===== src/rtl/smc_ahb_lite_mst8_pkg.sv =====
// Shared encodings for the SMC AHB-lite initiator: transfer types, sizes, responses,
// burst codes, FSM states and the local alignment check (used with SMC_MST_ALIGN_CHK_EN).
package smc_ahb_lite_mst8_pkg;

  localparam logic [1:0] TRN_IDLE   = 2'b00;
  localparam logic [1:0] TRN_BUSY   = 2'b01;
  localparam logic [1:0] TRN_NONSEQ = 2'b10;
  localparam logic [1:0] TRN_SEQ    = 2'b11;

  localparam logic [2:0] SZ_BYTE = 3'd0;
  localparam logic [2:0] SZ_HALF = 3'd1;
  localparam logic [2:0] SZ_WORD = 3'd2;

  localparam logic [1:0] RSP_OKAY  = 2'b00;
  localparam logic [1:0] RSP_ERROR = 2'b01;

  localparam logic [2:0] HBURST_SINGLE = 3'b000;
  localparam logic [2:0] HBURST_INCR   = 3'b001;

  typedef enum logic [2:0] {
    ST_IDLE = 3'd0,
    ST_ADDR = 3'd1,
    ST_LAST = 3'd2,
    ST_ERR  = 3'd3
`ifdef SMC_MST_ALIGN_CHK_EN
    , ST_REJ = 3'd4
`endif
  } mst_state_e;

  function automatic logic misaligned(input logic [31:0] addr, input logic [2:0] size);
    return (size > SZ_WORD) ||
           ((size == SZ_HALF) && addr[0]) ||
           ((size == SZ_WORD) && (addr[1:0] != 2'b00));
  endfunction

endpackage


===== src/rtl/smc_mst_wbuf8.sv =====
// One-entry write holding register. A load strobe moves the held word to hwdata and
// may refill in the same cycle, so back-to-back write beats need no BUSY.
module smc_mst_wbuf8 (
  input  logic        clk,
  input  logic        rst_n,
  input  logic        clr,
  input  logic        active,
  input  logic        in_valid,
  input  logic [31:0] in_data,
  input  logic        ld,
  output logic        in_ready,
  output logic        full,
  output logic [31:0] hwdata
);
  logic        full_q, full_d;
  logic [31:0] data_q, data_d;
  logic [31:0] hwdata_q, hwdata_d;
  logic        fill;

  assign in_ready = active & (~full_q | ld);
  assign fill     = in_valid & in_ready;
  assign full     = full_q;
  assign hwdata   = hwdata_q;

  always_comb begin
    full_d   = full_q;
    data_d   = data_q;
    hwdata_d = hwdata_q;
    if (ld) begin
      hwdata_d = data_q;
      full_d   = 1'b0;
    end
    if (fill) begin
      data_d = in_data;
      full_d = 1'b1;
    end
    if (clr) full_d = 1'b0;
  end

  always_ff @(posedge clk or negedge rst_n) begin
    if (!rst_n) begin
      full_q   <= 1'b0;
      data_q   <= '0;
      hwdata_q <= '0;
    end else begin
      full_q   <= full_d;
      data_q   <= data_d;
      hwdata_q <= hwdata_d;
    end
  end
endmodule


===== src/rtl/smc_ahb_lite_mst8.sv =====
// AHB-lite initiator for the SMC: single/INCR bursts with wait states, BUSY insertion
// and two-cycle ERROR abort. SMC_MST_ALIGN_CHK_EN enables local rejection of misaligned commands.
module smc_ahb_lite_mst8
  import smc_ahb_lite_mst8_pkg::*;
(
  input  logic        hclk8,
  input  logic        n_sys_reset8,
  input  logic        cmd_valid8,
  output logic        cmd_ready8,
  input  logic [31:0] cmd_addr8,
  input  logic        cmd_write8,
  input  logic [2:0]  cmd_size8,
  input  logic [3:0]  cmd_len8,
  input  logic        wd_valid8,
  output logic        wd_ready8,
  input  logic [31:0] wd_data8,
  output logic        rd_valid8,
  output logic [31:0] rd_data8,
  output logic        done8,
  output logic        err8,
  output logic [31:0] haddr8,
  output logic [1:0]  htrans8,
  output logic        hwrite8,
  output logic [2:0]  hsize8,
  output logic [2:0]  hburst8,
  output logic [31:0] hwdata8,
  input  logic        hready8,
  input  logic [1:0]  hresp8,
  input  logic [31:0] hrdata8
);
  mst_state_e  state_q, state_d;
  logic [31:0] haddr_q, haddr_d;
  logic [1:0]  htrans_q, htrans_d;
  logic        hwrite_q, hwrite_d;
  logic [2:0]  hsize_q, hsize_d;
  logic [2:0]  hburst_q, hburst_d;
  logic [4:0]  beats_q, beats_d;      // address phases still to be accepted
  logic [4:0]  wd_left_q, wd_left_d;  // write words still to be taken in
  logic        nseq_q, nseq_d;        // pending beat must start a new NONSEQ
  logic        issued_q, issued_d;
  logic        dphase_q, dphase_d;
  logic        rd_valid_q, rd_valid_d;
  logic [31:0] rd_data_q, rd_data_d;
  logic        done_q, done_d;
  logic        err_q, err_d;

  logic        rej, wd_active, wd_fire, wb_full, ld, addr_acc, bus_req;
  logic        data_ok, bus_err, buf_full_next;
  logic [31:0] addr_inc;

`ifdef SMC_MST_ALIGN_CHK_EN
  assign rej = misaligned(cmd_addr8, cmd_size8);
`else
  assign rej = 1'b0;
`endif

  assign cmd_ready8 = (state_q == ST_IDLE);
  assign bus_req    = htrans_q[1];
  assign addr_acc   = (state_q == ST_ADDR) & bus_req & hready8;
  assign ld         = addr_acc & hwrite_q;
  assign wd_fire    = wd_valid8 & wd_ready8;
  assign addr_inc   = 32'd1 << hsize_q;
  assign data_ok    = dphase_q & hready8 & (hresp8 == RSP_OKAY);
  assign bus_err    = dphase_q & ~hready8 & (hresp8 == RSP_ERROR);
  assign buf_full_next = (wb_full & ~ld) | wd_fire;

  always_comb begin
    wd_active = 1'b0;
    if (state_q == ST_IDLE)      wd_active = cmd_valid8 & cmd_write8 & ~rej;
    else if (state_q == ST_ADDR) wd_active = hwrite_q & (wd_left_q != 5'd0);
  end

  smc_mst_wbuf8 u_wbuf (
    .clk      (hclk8),
    .rst_n    (n_sys_reset8),
    .clr      (state_q == ST_ERR),
    .active   (wd_active),
    .in_valid (wd_valid8),
    .in_data  (wd_data8),
    .ld       (ld),
    .in_ready (wd_ready8),
    .full     (wb_full),
    .hwdata   (hwdata8)
  );

  always_comb begin
    state_d    = state_q;
    haddr_d    = haddr_q;
    htrans_d   = htrans_q;
    hwrite_d   = hwrite_q;
    hsize_d    = hsize_q;
    hburst_d   = hburst_q;
    beats_d    = beats_q;
    wd_left_d  = wd_left_q - {4'd0, wd_fire};
    nseq_d     = nseq_q;
    issued_d   = issued_q;
    dphase_d   = dphase_q;
    rd_valid_d = 1'b0;
    rd_data_d  = rd_data_q;
    done_d     = 1'b0;
    err_d      = 1'b0;

    if (data_ok && !hwrite_q) begin
      rd_valid_d = 1'b1;
      rd_data_d  = hrdata8;
    end

    case (state_q)
      ST_IDLE: begin
        if (cmd_valid8) begin
`ifdef SMC_MST_ALIGN_CHK_EN
          if (rej) begin
            state_d = ST_REJ;
            done_d  = 1'b1;
            err_d   = 1'b1;
          end else
`endif
          begin
            state_d   = ST_ADDR;
            haddr_d   = cmd_addr8;
            hwrite_d  = cmd_write8;
            hsize_d   = cmd_size8;
            hburst_d  = (cmd_len8 != 4'd0) ? HBURST_INCR : HBURST_SINGLE;
            beats_d   = {1'b0, cmd_len8} + 5'd1;
            wd_left_d = beats_d - {4'd0, wd_fire};
            nseq_d    = 1'b1;
            issued_d  = 1'b0;
            htrans_d  = (!cmd_write8 || wd_fire) ? TRN_NONSEQ : TRN_IDLE;
          end
        end
      end
      ST_ADDR: begin
        if (hready8) dphase_d = 1'b0;
        if (bus_err) begin
          state_d  = ST_ERR;
          htrans_d = TRN_IDLE;
          dphase_d = 1'b0;
        end else if (!(bus_req && !hready8)) begin
          // A stalled NONSEQ/SEQ holds; IDLE/BUSY and accepted beats are re-decided
          if (addr_acc) begin
            beats_d  = beats_q - 5'd1;
            haddr_d  = haddr_q + addr_inc;
            nseq_d   = (haddr_d[10] != haddr_q[10]);
            issued_d = 1'b1;
            dphase_d = 1'b1;
          end
          if (beats_d == 5'd0) begin
            state_d  = ST_LAST;
            htrans_d = TRN_IDLE;
          end else if (!hwrite_q || buf_full_next) begin
            htrans_d = nseq_d ? TRN_NONSEQ : TRN_SEQ;
          end else begin
            htrans_d = issued_d ? TRN_BUSY : TRN_IDLE;
          end
        end
      end
      ST_LAST: begin
        if (bus_err) begin
          state_d  = ST_ERR;
          dphase_d = 1'b0;
        end else if (dphase_q && hready8) begin
          state_d  = ST_IDLE;
          dphase_d = 1'b0;
          done_d   = 1'b1;
        end
      end
      ST_ERR: begin
        if (hready8) begin
          state_d = ST_IDLE;
          done_d  = 1'b1;
          err_d   = 1'b1;
        end
      end
`ifdef SMC_MST_ALIGN_CHK_EN
      ST_REJ: state_d = ST_IDLE;
`endif
      default: state_d = ST_IDLE;
    endcase
  end

  always_ff @(posedge hclk8 or negedge n_sys_reset8) begin
    if (!n_sys_reset8) begin
      state_q    <= ST_IDLE;
      haddr_q    <= '0;
      htrans_q   <= TRN_IDLE;
      hwrite_q   <= 1'b0;
      hsize_q    <= '0;
      hburst_q   <= '0;
      beats_q    <= '0;
      wd_left_q  <= '0;
      nseq_q     <= 1'b0;
      issued_q   <= 1'b0;
      dphase_q   <= 1'b0;
      rd_valid_q <= 1'b0;
      rd_data_q  <= '0;
      done_q     <= 1'b0;
      err_q      <= 1'b0;
    end else begin
      state_q    <= state_d;
      haddr_q    <= haddr_d;
      htrans_q   <= htrans_d;
      hwrite_q   <= hwrite_d;
      hsize_q    <= hsize_d;
      hburst_q   <= hburst_d;
      beats_q    <= beats_d;
      wd_left_q  <= wd_left_d;
      nseq_q     <= nseq_d;
      issued_q   <= issued_d;
      dphase_q   <= dphase_d;
      rd_valid_q <= rd_valid_d;
      rd_data_q  <= rd_data_d;
      done_q     <= done_d;
      err_q      <= err_d;
    end
  end

  assign haddr8    = haddr_q;
  assign htrans8   = htrans_q;
  assign hwrite8   = hwrite_q;
  assign hsize8    = hsize_q;
  assign hburst8   = hburst_q;
  assign rd_valid8 = rd_valid_q;
  assign rd_data8  = rd_data_q;
  assign done8     = done_q;
  assign err8      = err_q;
endmodule


===== config.mk =====
export PLATFORM = asap7
export DESIGN_NAME = smc_ahb_lite_mst8
export DESIGN_NICKNAME = d
export VERILOG_FILES = /design/src/rtl/smc_ahb_lite_mst8_pkg.sv /design/src/rtl/smc_mst_wbuf8.sv /design/src/rtl/smc_ahb_lite_mst8.sv
export SDC_FILE = /design/constraint.sdc
export NUM_CORES = 1
export LEC_CHECK = 0
export BUFFER_PORTS_ARGS = -buffer_cell BUFx2_ASAP7_75t_R
export CAP_MARGIN = 5
export CORE_UTILIZATION = 45
export CORNER = TC
export CTS_BUF_LIST = BUFx16f_ASAP7_75t_R
export CTS_CLUSTER_SIZE = 40
export DETAILED_ROUTE_END_ITERATION = 8
export GPL_TIMING_DRIVEN = 0
export PLACE_DENSITY = 0.7
export SYNTH_ARGS = -nofsm -noshare
export SYNTH_HDL_FRONTEND = slang
export SYNTH_SLANG_ARGS = --single-unit

===== constraint.sdc =====
# times in ps, capacitances in fF
create_clock -name hclk8 -period 695 [get_ports hclk8]
set_clock_uncertainty 20 [all_clocks]
set_input_delay 34.75 -clock hclk8 [delete_from_list [all_inputs] [get_ports hclk8]]
set_output_delay 34.75 -clock hclk8 [all_outputs]
set_load 2 [all_outputs]

**Word level (Yosys, flattened, before mapping)**

Cells that the tools add are included.

- Word-level logic and storage cells: 143
- Register bits after elaboration: 157

- Bitwise gates (word level): 17
- Reduce and logical (&&, ||, !) cells: 22
- Eq/ne operators: 13
- Shift operators: 1
- $add $sub $neg: 5
- Muxes and demuxes: 67

Operators by type and width:

| kind | count |
|---|---|
| 2-to-1 mux 32 bit | 4 |
| one-hot mux 32 bit (2 select lines) | 1 |
| 2-to-1 mux 5 bit | 9 |
| 2-to-1 mux 1 bit | 33 |
| adder 32 bit | 1 |
| left shift 1 x 3 -> 32 bit, first input constant | 1 |
| 2-to-1 mux 3 bit | 7 |
| AND 1 bit | 12 |
| 2-to-1 mux 2 bit | 6 |
| one-hot mux 3 bit (4 select lines) | 1 |
| inequality test 2 bit, second input constant | 5 |
| one-hot mux 5 bit (2 select lines) | 1 |
| AND reduction 5 bit | 2 |
| subtractor 5 x 1 -> 5 bit | 2 |
| one-hot mux 1 bit (2 select lines) | 4 |
| == test 3 x 2 -> 1 bit, second input constant | 2 |
| inequality test 3 bit, second input constant | 2 |
| adder 4 x 1 -> 5 bit, second input constant | 1 |
| zero test 5 bit | 1 |
| nonzero test 5 bit | 1 |
| subtractor 5 x 1 -> 5 bit, second input constant | 1 |
| one-hot mux 2 bit (2 select lines) | 1 |
| AND reduction 2 bit | 2 |
| AND reduction 4 bit | 1 |
| 15 further kinds | 24 |

**Depth between registers and ports, before layout**

Gate-level depths: netlist of run 1.

- Depth in word-level cells: 14
- Mapped depth: 14
- Mapped depth without buffers: 11

**Hierarchy**

From an unflattened synthesis of run 1, not the netlist that was laid out.

- Cell total of the unflattened synthesis: 913
- Area total of the unflattened synthesis: 126.482 um^2

By module, submodules not included:

| module | seq. area each (um^2) | times used | area an instance (um^2) | cells each |
|---|---|---|---|---|
| smc_ahb_lite_mst8 | 33.738 | 1 | 85.949 | 667 |
| smc_mst_wbuf8 | 24.640 | 1 | 40.532 | 246 |

**Worst setup path after synthesis of run 1**

OpenSTA, ideal clock, no wires.

- Path kind: register -> register
- From: register hsize_q[2] (netlist: hsize8[2])
- To: register haddr_q[28] (netlist: haddr8[28])
- Period minus slack after synthesis: 456.2 ps
- Stages on the path, launching flop included: 15
- Setup slack: 238.8 ps
- Library setup time: 27.5 ps
- Data arrival time: 408.7 ps
- Cell sequence: DFFASRHQNx1 > BUFx6f > INVx4 > OR3x1 > OR2x2 > FAx1 > AOI21x1 > OR4x1 > AO211x2 > AO22x2 > BUFx6f > BUFx6f > OR3x1 > AO21x1 > AOI22x1

- Cells in the longest elaborated chain, start to end: 6

RTL lines:

| item | line | source |
|---|---|---|
| from (decl) | smc_ahb_lite_mst8.sv:35 | `logic [2:0] hsize_q, hsize_d;` |
| from (signal assigned) | smc_ahb_lite_mst8.sv:203 | `hsize_q <= hsize_d;` |
| left shift 1 x 3 -> 32 bit | smc_ahb_lite_mst8.sv:62 | `assign addr_inc = 32'd1 << hsize_q;` |
| adder 32 bit | smc_ahb_lite_mst8.sv:142 | `haddr_d = haddr_q + addr_inc;` |
| 2-to-1 mux 32 bit | smc_ahb_lite_mst8.sv:140 | `if (addr_acc) begin` |
| 2-to-1 mux 32 bit | smc_ahb_lite_mst8.sv:138 | `end else if (!(bus_req && !hready8)) begin` |
| 2-to-1 mux 32 bit | smc_ahb_lite_mst8.sv:134 | `if (bus_err) begin` |
| one-hot mux 32 bit (2 select lines) | smc_ahb_lite_mst8.sv:108 | `case (state_q)` |
| to (signal assigned) | smc_ahb_lite_mst8.sv:200 | `haddr_q <= haddr_d;` |
| to (decl) | smc_ahb_lite_mst8.sv:32 | `logic [31:0] haddr_q, haddr_d;` |

No other way between the ends. The select of a mux whose other input is x is not followed.
A chain may end at the register's enable or synchronous reset.

**Final worst setup path of run 1**

- From: register hsize_q[0] (netlist: hsize8[0])
- To: register haddr_q[28] (netlist: haddr8[28])

Same word-level chain as after synthesis.

==> flow_summary.ini, run 1 <==
[clock_tree]
cts_buffer_depth = 2
cts_resized = 0
clock_latency_ps = 61
clkTransAtPathRegs_ps = 14
cts_root_buffer = BUFx16f
cts_tree = done
cts_sinks = 154
cts-htree-levels = 4
numCtsBuffers = 17
cts_setup_buffers = 0
holdBufCountCts = 181

[worst_hold_path]
min_from = hrdata8[13]
hold_end = rd_data8[13]
hold_path.class = input pin to flop
holdPathStages = 5

[grt]
grt_usage = 0.1103
grt_pass1_vias = 9690
grt_max_degree = 59
overflow = 0
use_m3 = 0.2218
grt_pass1_wl_microns = 4935
grtUsagem4 = 0.03182
m2_usage = 0.2577
top_usage_layer = M2

[critical_path]
reg2reg_slack_ps = 203
crit_top_cell = BUFx6f
start_kind = flop
crit_path_end_kind = flop
timing.rr.end = haddr8[28]
cp_num_buf_inv = 4
cpPeakStageDelay_ps = 62
critPathMaxFanout = 10
cp.arrival_ps = 509
worstRegToRegCells = 13
worstSetupPathType = flop to flop
path_delay_family = simple AND/OR/NAND/NOR gates
slowest_stage = DFFASRHQNx1
critical_path.cell_chain = BUFx6f > BUFx3 > OR3x1 > FAx1 > AOI21x1 > OR4x1 > AO211x2 > AO22x2 > BUFx6f > BUFx6f > OR3x1 > AO21x1 > AOI22x1
worst_ep_required_time_ps = 713
rr_startpoint = hsize8[0]

[cells_and_area]
nNetsFinal = 1555
final_layout_size_suffix_gt1_frac = 0.4299
area_growth_pct = 40.60
num_antenna_cells = 0
post-route-util = 0.6455

[timing]
slew_headroom = 0.7376
report.final.slew_viol_count = 0
finalCritPeriodShare = 0.7076
hold_viol_final = 0
setup_ws_ps = 203.2
tns_ps = 0
tightest_slew_ps = 83.95
min_period_ps = 491.8
setup_viol = 0
rsz0062_at_grt = no
fmax_mhz = 2033

[placement]
dpl.hpwl_microns = 2252
pre_cts_ws_ps = 210.4
io_buffers = 217
gp_congestion = 0.5595

[routing]
antenna_left = 0
routed_via_density = 6.655
wire_per_inst_microns = 2.000
drc = 0
dr.pass1.iters = 3
vias = 10490
wl_microns = 3152
drt-initial-drc-count = 276

[job]
cap_violations = 0

[power_and_ir_drop]
power_switching_uw = 166.9
p_per_area_nw_per_um2 = 3321
ir_drop_uv = 2521
comb_power_share = 0.086
internal_power_uw = 405.0
pwr-share-seq = 0.337
p_clk_frac = 0.577
switching_share = 0.2918
leakagePower_uw = 0.1556

[yosys]
synthFlopType = DFFASRHQNx1
ys_async_sr_fraction = 1.000
yosysUniqueCellTypes = 44
ys_warn_count = 1
ys_seq_area_frac = 0.4766
avgSynthCellArea_sq_um = 0.1410
syn_area_sq_um = 122.5
synth-seq-cells = 154
syn-instance-count = 869

[die]
core_sq_um = 266.8
top_level_ports = 221
rows = 60
start_util = 0.4591
dieArea_sq_um = 342.2
die_w_microns = 18.50
die_h_microns = 18.50

[outcome]
status = complete, no violations
final cells by class:
type,count,area (sq um)
clock inverter,15,3.674
tap,120,3.499
inverter,121,5.511
tie,156,6.823
fill,1429,94.58
buffer,58,4.695
timing repair buffer,401,30.37
sequential,154,58.38
multi-input combinational,534,53.83
clock buffer,17,5.453
cells in the final DEF (no fill, tap or decap), types with 18 or more instances in the layout:
cell type    instances
AND2x2              22
OAI21x1             20
OR4x1               18
OR3x1               43
BUFx2              447
DFFASRHQNx1        154
AOI22x1             18
NOR2x1              77
INVx1              113
AO21x1             111
OA21x2              56
TIEHIx1            154
NAND2x1             52
flip-flops by register name, indices dropped and copies added (netlist names), 2 cells and up:
register and count:
beats_q 5, haddr8 32, hsize8 3, htrans8 2, rd_data8 32, state_q 2
u_wbuf.data_q 32, u_wbuf.hwdata 32, wd_left_q 5
worst min-delay path, stage by stage:
cell and delay (ps):
BUFx2 15, BUFx2 17, INVx1 8, NAND2x1 8, OA21x2 15
worst max path at each step:
stage | from | end | slack (ps) | cells past startpoint
4_1_cts | hsize8[0] | haddr8[28] | 206 | 13
3_5_place_dp | hsize8[0] | haddr8[28] | 210 | 13
6_report | hsize8[0] | haddr8[28] | 203 | 13
2_1_floorplan | hsize8[2] | haddr8[28] | 239 | 14
5_1_grt | hsize8[0] | haddr8[16] | 191 | 13
3_3_place_gp | hsize8[0] | haddr8[28] | 215 | 13
stage by stage:
step / instance area (sq um) / instances / power (uW) / hold WS, ps
2_1_floorplan: 129.2 / 1023 / 208.8 / -6.413
3_3_place_gp: 148.6 / 1360 / 227.3 / 36.98
3_5_place_dp: 149.9 / 1363 / 228.6 / 6.860
4_1_cts: 172.2 / 1576 / 574.5 / 0.4269
5_1_grt: 172.2 / 1576 / 585.9 / 0.8177
6_report: 172.2 / 1576 / 572.1 / 2.460
layer usage:
layer	vias up	routed length, microns
M1	3889	-
M2	5714	1118
M3	773	1527
M4	112	382
M5	0	124
M6	0	0
M7	-	0
cells in the mapped netlist (17+ instances only):
cell	instances	area [sq um]
DFFASRHQNx1	154	58.38
INVx1	113	4.943
AO21x1	111	9.710
NOR2x1	77	6.736
OA21x2	56	5.715
NAND2x1	52	4.549
BUFx2	50	3.645
OR3x1	43	3.762
AND2x2	22	1.925
OAI21x1	20	2.333
AOI22x1	18	2.624
OR4x1	18	1.837
AND3x1	17	1.487
logic make-up after synthesis:
| family | synth area share |
|---|---|
| other | 0.0007141 |
| adder cells (fa/ha/maj) | 0.001666 |
| AO/OA/AOI/OAI | 0.2236 |
| XOR/XNOR | 0.02107 |
| buffers and inverters | 0.08331 |
| AND/OR/NAND/NOR | 0.1930 |
| flip-flops | 0.4766 |
power groups by stage:
| stage | Clock, uW | Sequential, uW | Combinational (uW) |
|---|---|---|---|
| floorplan | 0 | 197 | 11.6 |
| detailed placement | 0 | 197 | 31.5 |
| finish | 330 | 193 | 49.2 |
| global placement | 0 | 198 | 28.9 |
| global route | 342 | 192 | 51.9 |
| CTS | 333 | 193 | 48.7 |
No activity file was read; power rests on OpenSTA's default activity.
==> run 2, diff against run 1 <==
Clock period 695 ps to 480 ps, I/O delays scaled along.
==> run 2 against run 1 <==
Compared with the run above:
- combinational power increased by 53%
- sequential share of layout area decreased by 1.4 points
- maximum frequency increased by 2.5%
- wire length increased by 4.1%
- power increased by 46%
- sequential cell count unchanged
- first-iteration DRC count decreased by 13%
- design area increased by 4.4%
- global-route usage increased by 0.50 points
- register-to-register slack got worse by 200 ps
==> flow_summary.ini, run 2 (same netlist as run 1, synthesis figures left out) <==
[cells_and_area]
mostFrequentLayoutCell = BUFx2
area_growth_pct = 46.81
layout_common_cells = 537 x BUFx2, 154 x DFFASRHQNx1, 154 x TIEHIx1
fillCellCount = 1389
post-route-util = 0.6740
nNetsFinal = 1654
num_antenna_cells = 0
final_layout_size_suffix_gt1_frac = 0.4662

[placement]
dpl.hpwl_microns = 2252
gp_congestion = 0.5595
io_buffers = 217
pre_cts_ws_ps = -4.624

[clock_tree]
cts_buffer_depth = 2
clkTransAtPathRegs_ps = 15
clock_latency_ps = 62
numCtsBuffers = 17
cts_root_buffer = BUFx16f
cts-htree-levels = 4
cts_sinks = 154
cts_tree = done

[timing]
rsz0062_at_grt = yes
finalCritPeriodShare = 0.9994
tightest_slew_ps = 84.84
min_period_ps = 479.7
fmax_mhz = 2085
report.final.slew_viol_count = 0
setup_ws_ps = 0.2922
hold_viol_final = 0
setup_viol = 0
slew_headroom = 0.7349

[critical_path]
crit_path_end_kind = flop
cp.arrival_ps = 497
start_kind = flop
slowest_stage = DFFASRHQNx1
rr_startpoint = hsize8[0]
worstSetupPathType = flop to flop
worst_ep_required_time_ps = 497
critPathLaunch = hsize8[0]
critPathMaxFanout = 7
cpPeakStageDelay_ps = 60
critical_path.cell_chain = BUFx6f > INVx5 > OR3x1 > OR2x2 > FAx1 > BUFx3 > AOI21x1 > OR4x1 > AO211x2 > AO22x2 > BUFx3 > OR4x1 > AO21x1 > AOI22x1

[routing]
vias = 10900
routed-wl-m3_microns = 1629
antenna_left = 0
wire_per_inst_microns = 1.958
dr_wl_m4_microns = 397
wl_microns = 3280
m2Wirelength_microns = 1127
drc = 0
routed_via_density = 6.504
drt-initial-drc-count = 240
dr.pass1.iters = 4

[power_and_ir_drop]
ir_drop_uv = 3666
internal_power_uw = 589.4
comb_power_share = 0.091
pwr-share-seq = 0.335
power_switching_uw = 243.9
p_per_area_nw_per_um2 = 4635
p_clk_frac = 0.575
switching_share = 0.2927
leakagePower_uw = 0.1687
power_uw = 833.6

[die]
core_sq_um = 266.8
dieArea_sq_um = 342.2
top_level_ports = 221
die_w_microns = 18.50
die_h_microns = 18.50
start_util = 0.4591
rows = 60

[worst_hold_path]
min_from = cmd_addr8[13]
hold_path.class = input pin to flop

[grt]
grt_pass1_vias = 10300
grt_pass1_wl_microns = 5170
overflow = 0
grt_usage = 0.1153
grt_max_degree = 59

[job]
cap_violations = 0

[outcome]
status = complete, no violations
[run 2: cell types whose count changed in the layout (fill, tap and decap cells not counted), sizes merged]
cell	change
BUF	+99
[run 2: layer usage]
| layer | up-vias | global-route usage | part of all wire |
|---|---|---|---|
| M3 | 802 | 0.2385 | 0.50 |
| M4 | 122 | 0.03319 | 0.12 |
| M7 | - | 0 | 0 |
| M2 | 5884 | 0.2612 | 0.34 |
| M6 | 0 | 0 | 0 |
| M5 | 0 | 0.03122 | 0.038 |
| M1 | 4087 | - | - |
[run 2: power groups by stage]
stage / combinational [uW] / sequential [uW] / clock (uW)
floorplan: 16.8 / 286 / 0
global placement: 41.9 / 287 / 0
detailed placement: 45.6 / 285 / 0
CTS: 74.0 / 279 / 482
global route: 79.6 / 279 / 495
finish: 75.5 / 279 / 479
[run 2: critical path: cells and delay by family (launching register included)]
kind,cells,cell delay [ps]
flip-flops,1,60
buffers and inverters,4,90
AND/OR/NAND/NOR,4,136
adder cells (fa/ha/maj),1,21
AO/OA/AOI/OAI,5,124
[run 2: what timing repair did]
item / CTS / global route
resized for setup: 1 / 7
setup buffers: 7 / 4
setup endpoints to repair: 6 / 13
pin swaps: 4 / 12
hold buffers: 267 / 4
endpoints found under the hold margin: 162 / 4
gates cloned: 0 / 0
[run 2: layout make-up]
type | count | area [sq um] | area share
clock buffer | 17 | 5.453 | 0.03032
tie | 156 | 6.823 | 0.03794
buffer | 56 | 4.578 | 0.02546
sequential | 154 | 58.38 | 0.3246
timing repair buffer | 502 | 37.95 | 0.2110
tap | 120 | 3.499 | 0.01946
inverter | 121 | 5.570 | 0.03097
multi-input combinational | 534 | 53.92 | 0.2998
clock inverter | 15 | 3.674 | 0.02043
[run 2: through the flow]
| stage | TNS [ps] | area, sq um | hold WS (ps) | std cells |
|---|---|---|---|---|
| after floorplan | 0 | 129.2 | -17.16 | 1023 |
| after global placement | -0.2914 | 148.6 | 26.23 | 1360 |
| after detailed placement | -11.93 | 149.9 | -3.890 | 1363 |
| after CTS | -5.693 | 179.1 | 0.003129 | 1668 |
| after global routing | -13.24 | 179.8 | 0.1512 | 1675 |
| final | 0 | 179.8 | 2.325 | 1675 |
[run 2: final timing paths]
check,slack [ps],to,depth (start not counted)
max reg2reg,0.3,haddr8[24],14
max in group asynchronous,305,rd_data8[19],8
min in group asynchronous,10,haddr8[28],6
min reg2reg,39,nseq_q,1
min,2,haddr8[13],4
max,0.3,haddr8[24],14
==> run 3, diff against run 2 <==
Settings changed: CORE_MARGIN from default to 1, HOLD_SLACK_MARGIN from default to 3.0.
==> run 3 against run 2 <==
Compared with the run above:
- power is 0.23% higher
- non-clock buffer count grew 15
- register-to-register slack improved by 5 ps
- clock-buffer cell count unchanged
- maximum frequency up 0.96%
- clock power is essentially flat
- die area unchanged
- wire length down 0.27%
- design area rose by 0.62%
- cell count grew 0.90%
- largest cell class unchanged
- highest routed layer unchanged
==> flow_summary.ini, run 3 (same netlist as run 1, synthesis figures left out) <==
[routing]
wire_per_inst_microns = 1.936
routed_via_density = 6.463
wl_microns = 3271
drc = 0
dr.pass1.iters = 4
drt-initial-drc-count = 270
vias = 10920
antenna_left = 0

[cells_and_area]
register_area_sq_um = 58.38
multiInputGateArea_sq_um = 53.92
area_growth_pct = 47.71
nNetsFinal = 1669
mostFrequentLayoutCell = BUFx2
fillCellCount = 1390
num_antenna_cells = 0
final_layout_size_suffix_gt1_frac = 0.4713
post-route-util = 0.6782
layout_common_cells = 551 x BUFx2, 154 x DFFASRHQNx1, 154 x TIEHIx1

[die]
core_sq_um = 266.8
die_h_microns = 18.50
die_w_microns = 18.50
start_util = 0.4591
top_level_ports = 221
dieArea_sq_um = 342.2
rows = 60

[clock_tree]
cts_buffer_depth = 2
clock_latency_ps = 62
cts_root_buffer = BUFx16f
cts-htree-levels = 4
cts_tree = done
clkTransAtPathRegs_ps = 14
cts_sinks = 154
numCtsBuffers = 17

[power_and_ir_drop]
leakagePower_uw = 0.1701
ir_drop_uv = 3645
switching_share = 0.2930
power_uw = 835.5
pwr-share-seq = 0.334
p_per_area_nw_per_um2 = 4617
internal_power_uw = 590.5
comb_power_share = 0.092
p_clk_frac = 0.574
power_switching_uw = 244.8

[critical_path]
path_delay_family = simple AND/OR/NAND/NOR gates
slowest_stage = DFFASRHQNx1
cpPeakStageDelay_ps = 60
cp.arrival_ps = 493
worstSetupPathType = flop to flop
crit_path_end_kind = flop
worstRegToRegCells = 14
critical_path.cell_chain = BUFx6f > INVx5 > OR3x1 > OR2x2 > FAx1 > BUFx3 > AOI21x1 > OR4x1 > AO211x2 > AO22x2 > BUFx6f > OR4x1 > AO21x1 > AOI22x1
cp_num_buf_inv = 4
reg2reg_slack_ps = 5
start_kind = flop
worst_ep_required_time_ps = 497
critPathMaxFanout = 7
cp.depth = 14

[timing]
hold_viol_final = 0
min_period_ps = 475.2
tns_ps = 0
slew_headroom = 0.7378
setup_viol = 0
report.final.slew_viol_count = 0
tightest_slew_ps = 83.90
finalCritPeriodShare = 0.9899
rsz0062_at_grt = yes
fmax_mhz = 2105

[job]
cap_violations = 0

[grt]
overflow = 0
grt_max_degree = 59
grt_pass1_vias = 10320
grt_usage = 0.1150
grt_pass1_wl_microns = 5164

[placement]
io_buffers = 217
dpl.hpwl_microns = 2252
gp_congestion = 0.5595

[worst_hold_path]
hold_path.class = input pin to flop
holdPathStages = 5

[outcome]
status = complete, no violations
## run 3: repair_timing
action | CTS | global route
setup endpoints to repair | 6 | 13
pin swaps | 4 | 14
hold buffers | 281 | 4
resized for setup | 1 | 7
hold endpoints to repair | 169 | 4
setup buffers | 7 | 5
## run 3: path summary, 6_finish.rpt
check,start,end
max in group asynchronous,n_sys_reset8,rd_data8[1]
worst max register to register,hsize8[0],haddr8[14]
worst max-delay path,hsize8[0],haddr8[14]
worst min register to register,nseq_q,nseq_q
min in group asynchronous,n_sys_reset8,haddr8[28]
worst min-delay path,hresp8[0],state_q[0]
## run 3: worst register-to-register path, delay by kind of cell (launching register included)
kind                     cells  stage delay, ps
flip-flops                   1              60
AO/OA/AOI/OAI                5             121
buffers and inverters        4              92
AND/OR/NAND/NOR              4             139
adder cells (fa/ha/maj)      1              21
## run 3: metal layers
metal,track usage,vias to the layer above,routed length [microns]
M7,0,-,0
M6,0,0,0
M5,0.03075,0,122
M4,0.03319,122,409
M3,0.2372,810,1617
M2,0.2618,5873,1123
M1,-,4117,-
## run 3: final cells by class
| cell class | count | area share |
|---|---|---|
| buffer | 56 | 0.02530 |
| clock buffer | 17 | 0.03013 |
| clock inverter | 15 | 0.02030 |
| inverter | 121 | 0.03078 |
| multi-input combinational | 534 | 0.2980 |
| sequential | 154 | 0.3226 |
| tap | 120 | 0.01934 |
| tie | 156 | 0.03771 |
| timing repair buffer | 517 | 0.2159 |
## run 3: power groups by stage
stage / clock (uW) / sequential, uW / combinational, uW
global placement: 0 / 287 / 41.9
finish: 480 / 279 / 76.8
global route: 495 / 279 / 80.9
floorplan: 0 / 286 / 16.8
detailed placement: 0 / 285 / 45.6
CTS: 482 / 279 / 75.3
## run 3: stage by stage
step                      std cells  hold slack [ps]  area [sq um]  worst slack (ps)
after floorplan                1023           -17.16         129.2             23.77
after global placement         1360            26.23         148.6           -0.2914
after detailed placement       1363           -3.890         149.9            -4.624
after CTS                      1682            3.017         180.2            -3.159
after global routing           1690            3.315         181.0            -4.093
final                          1690            5.045         181.0             4.836
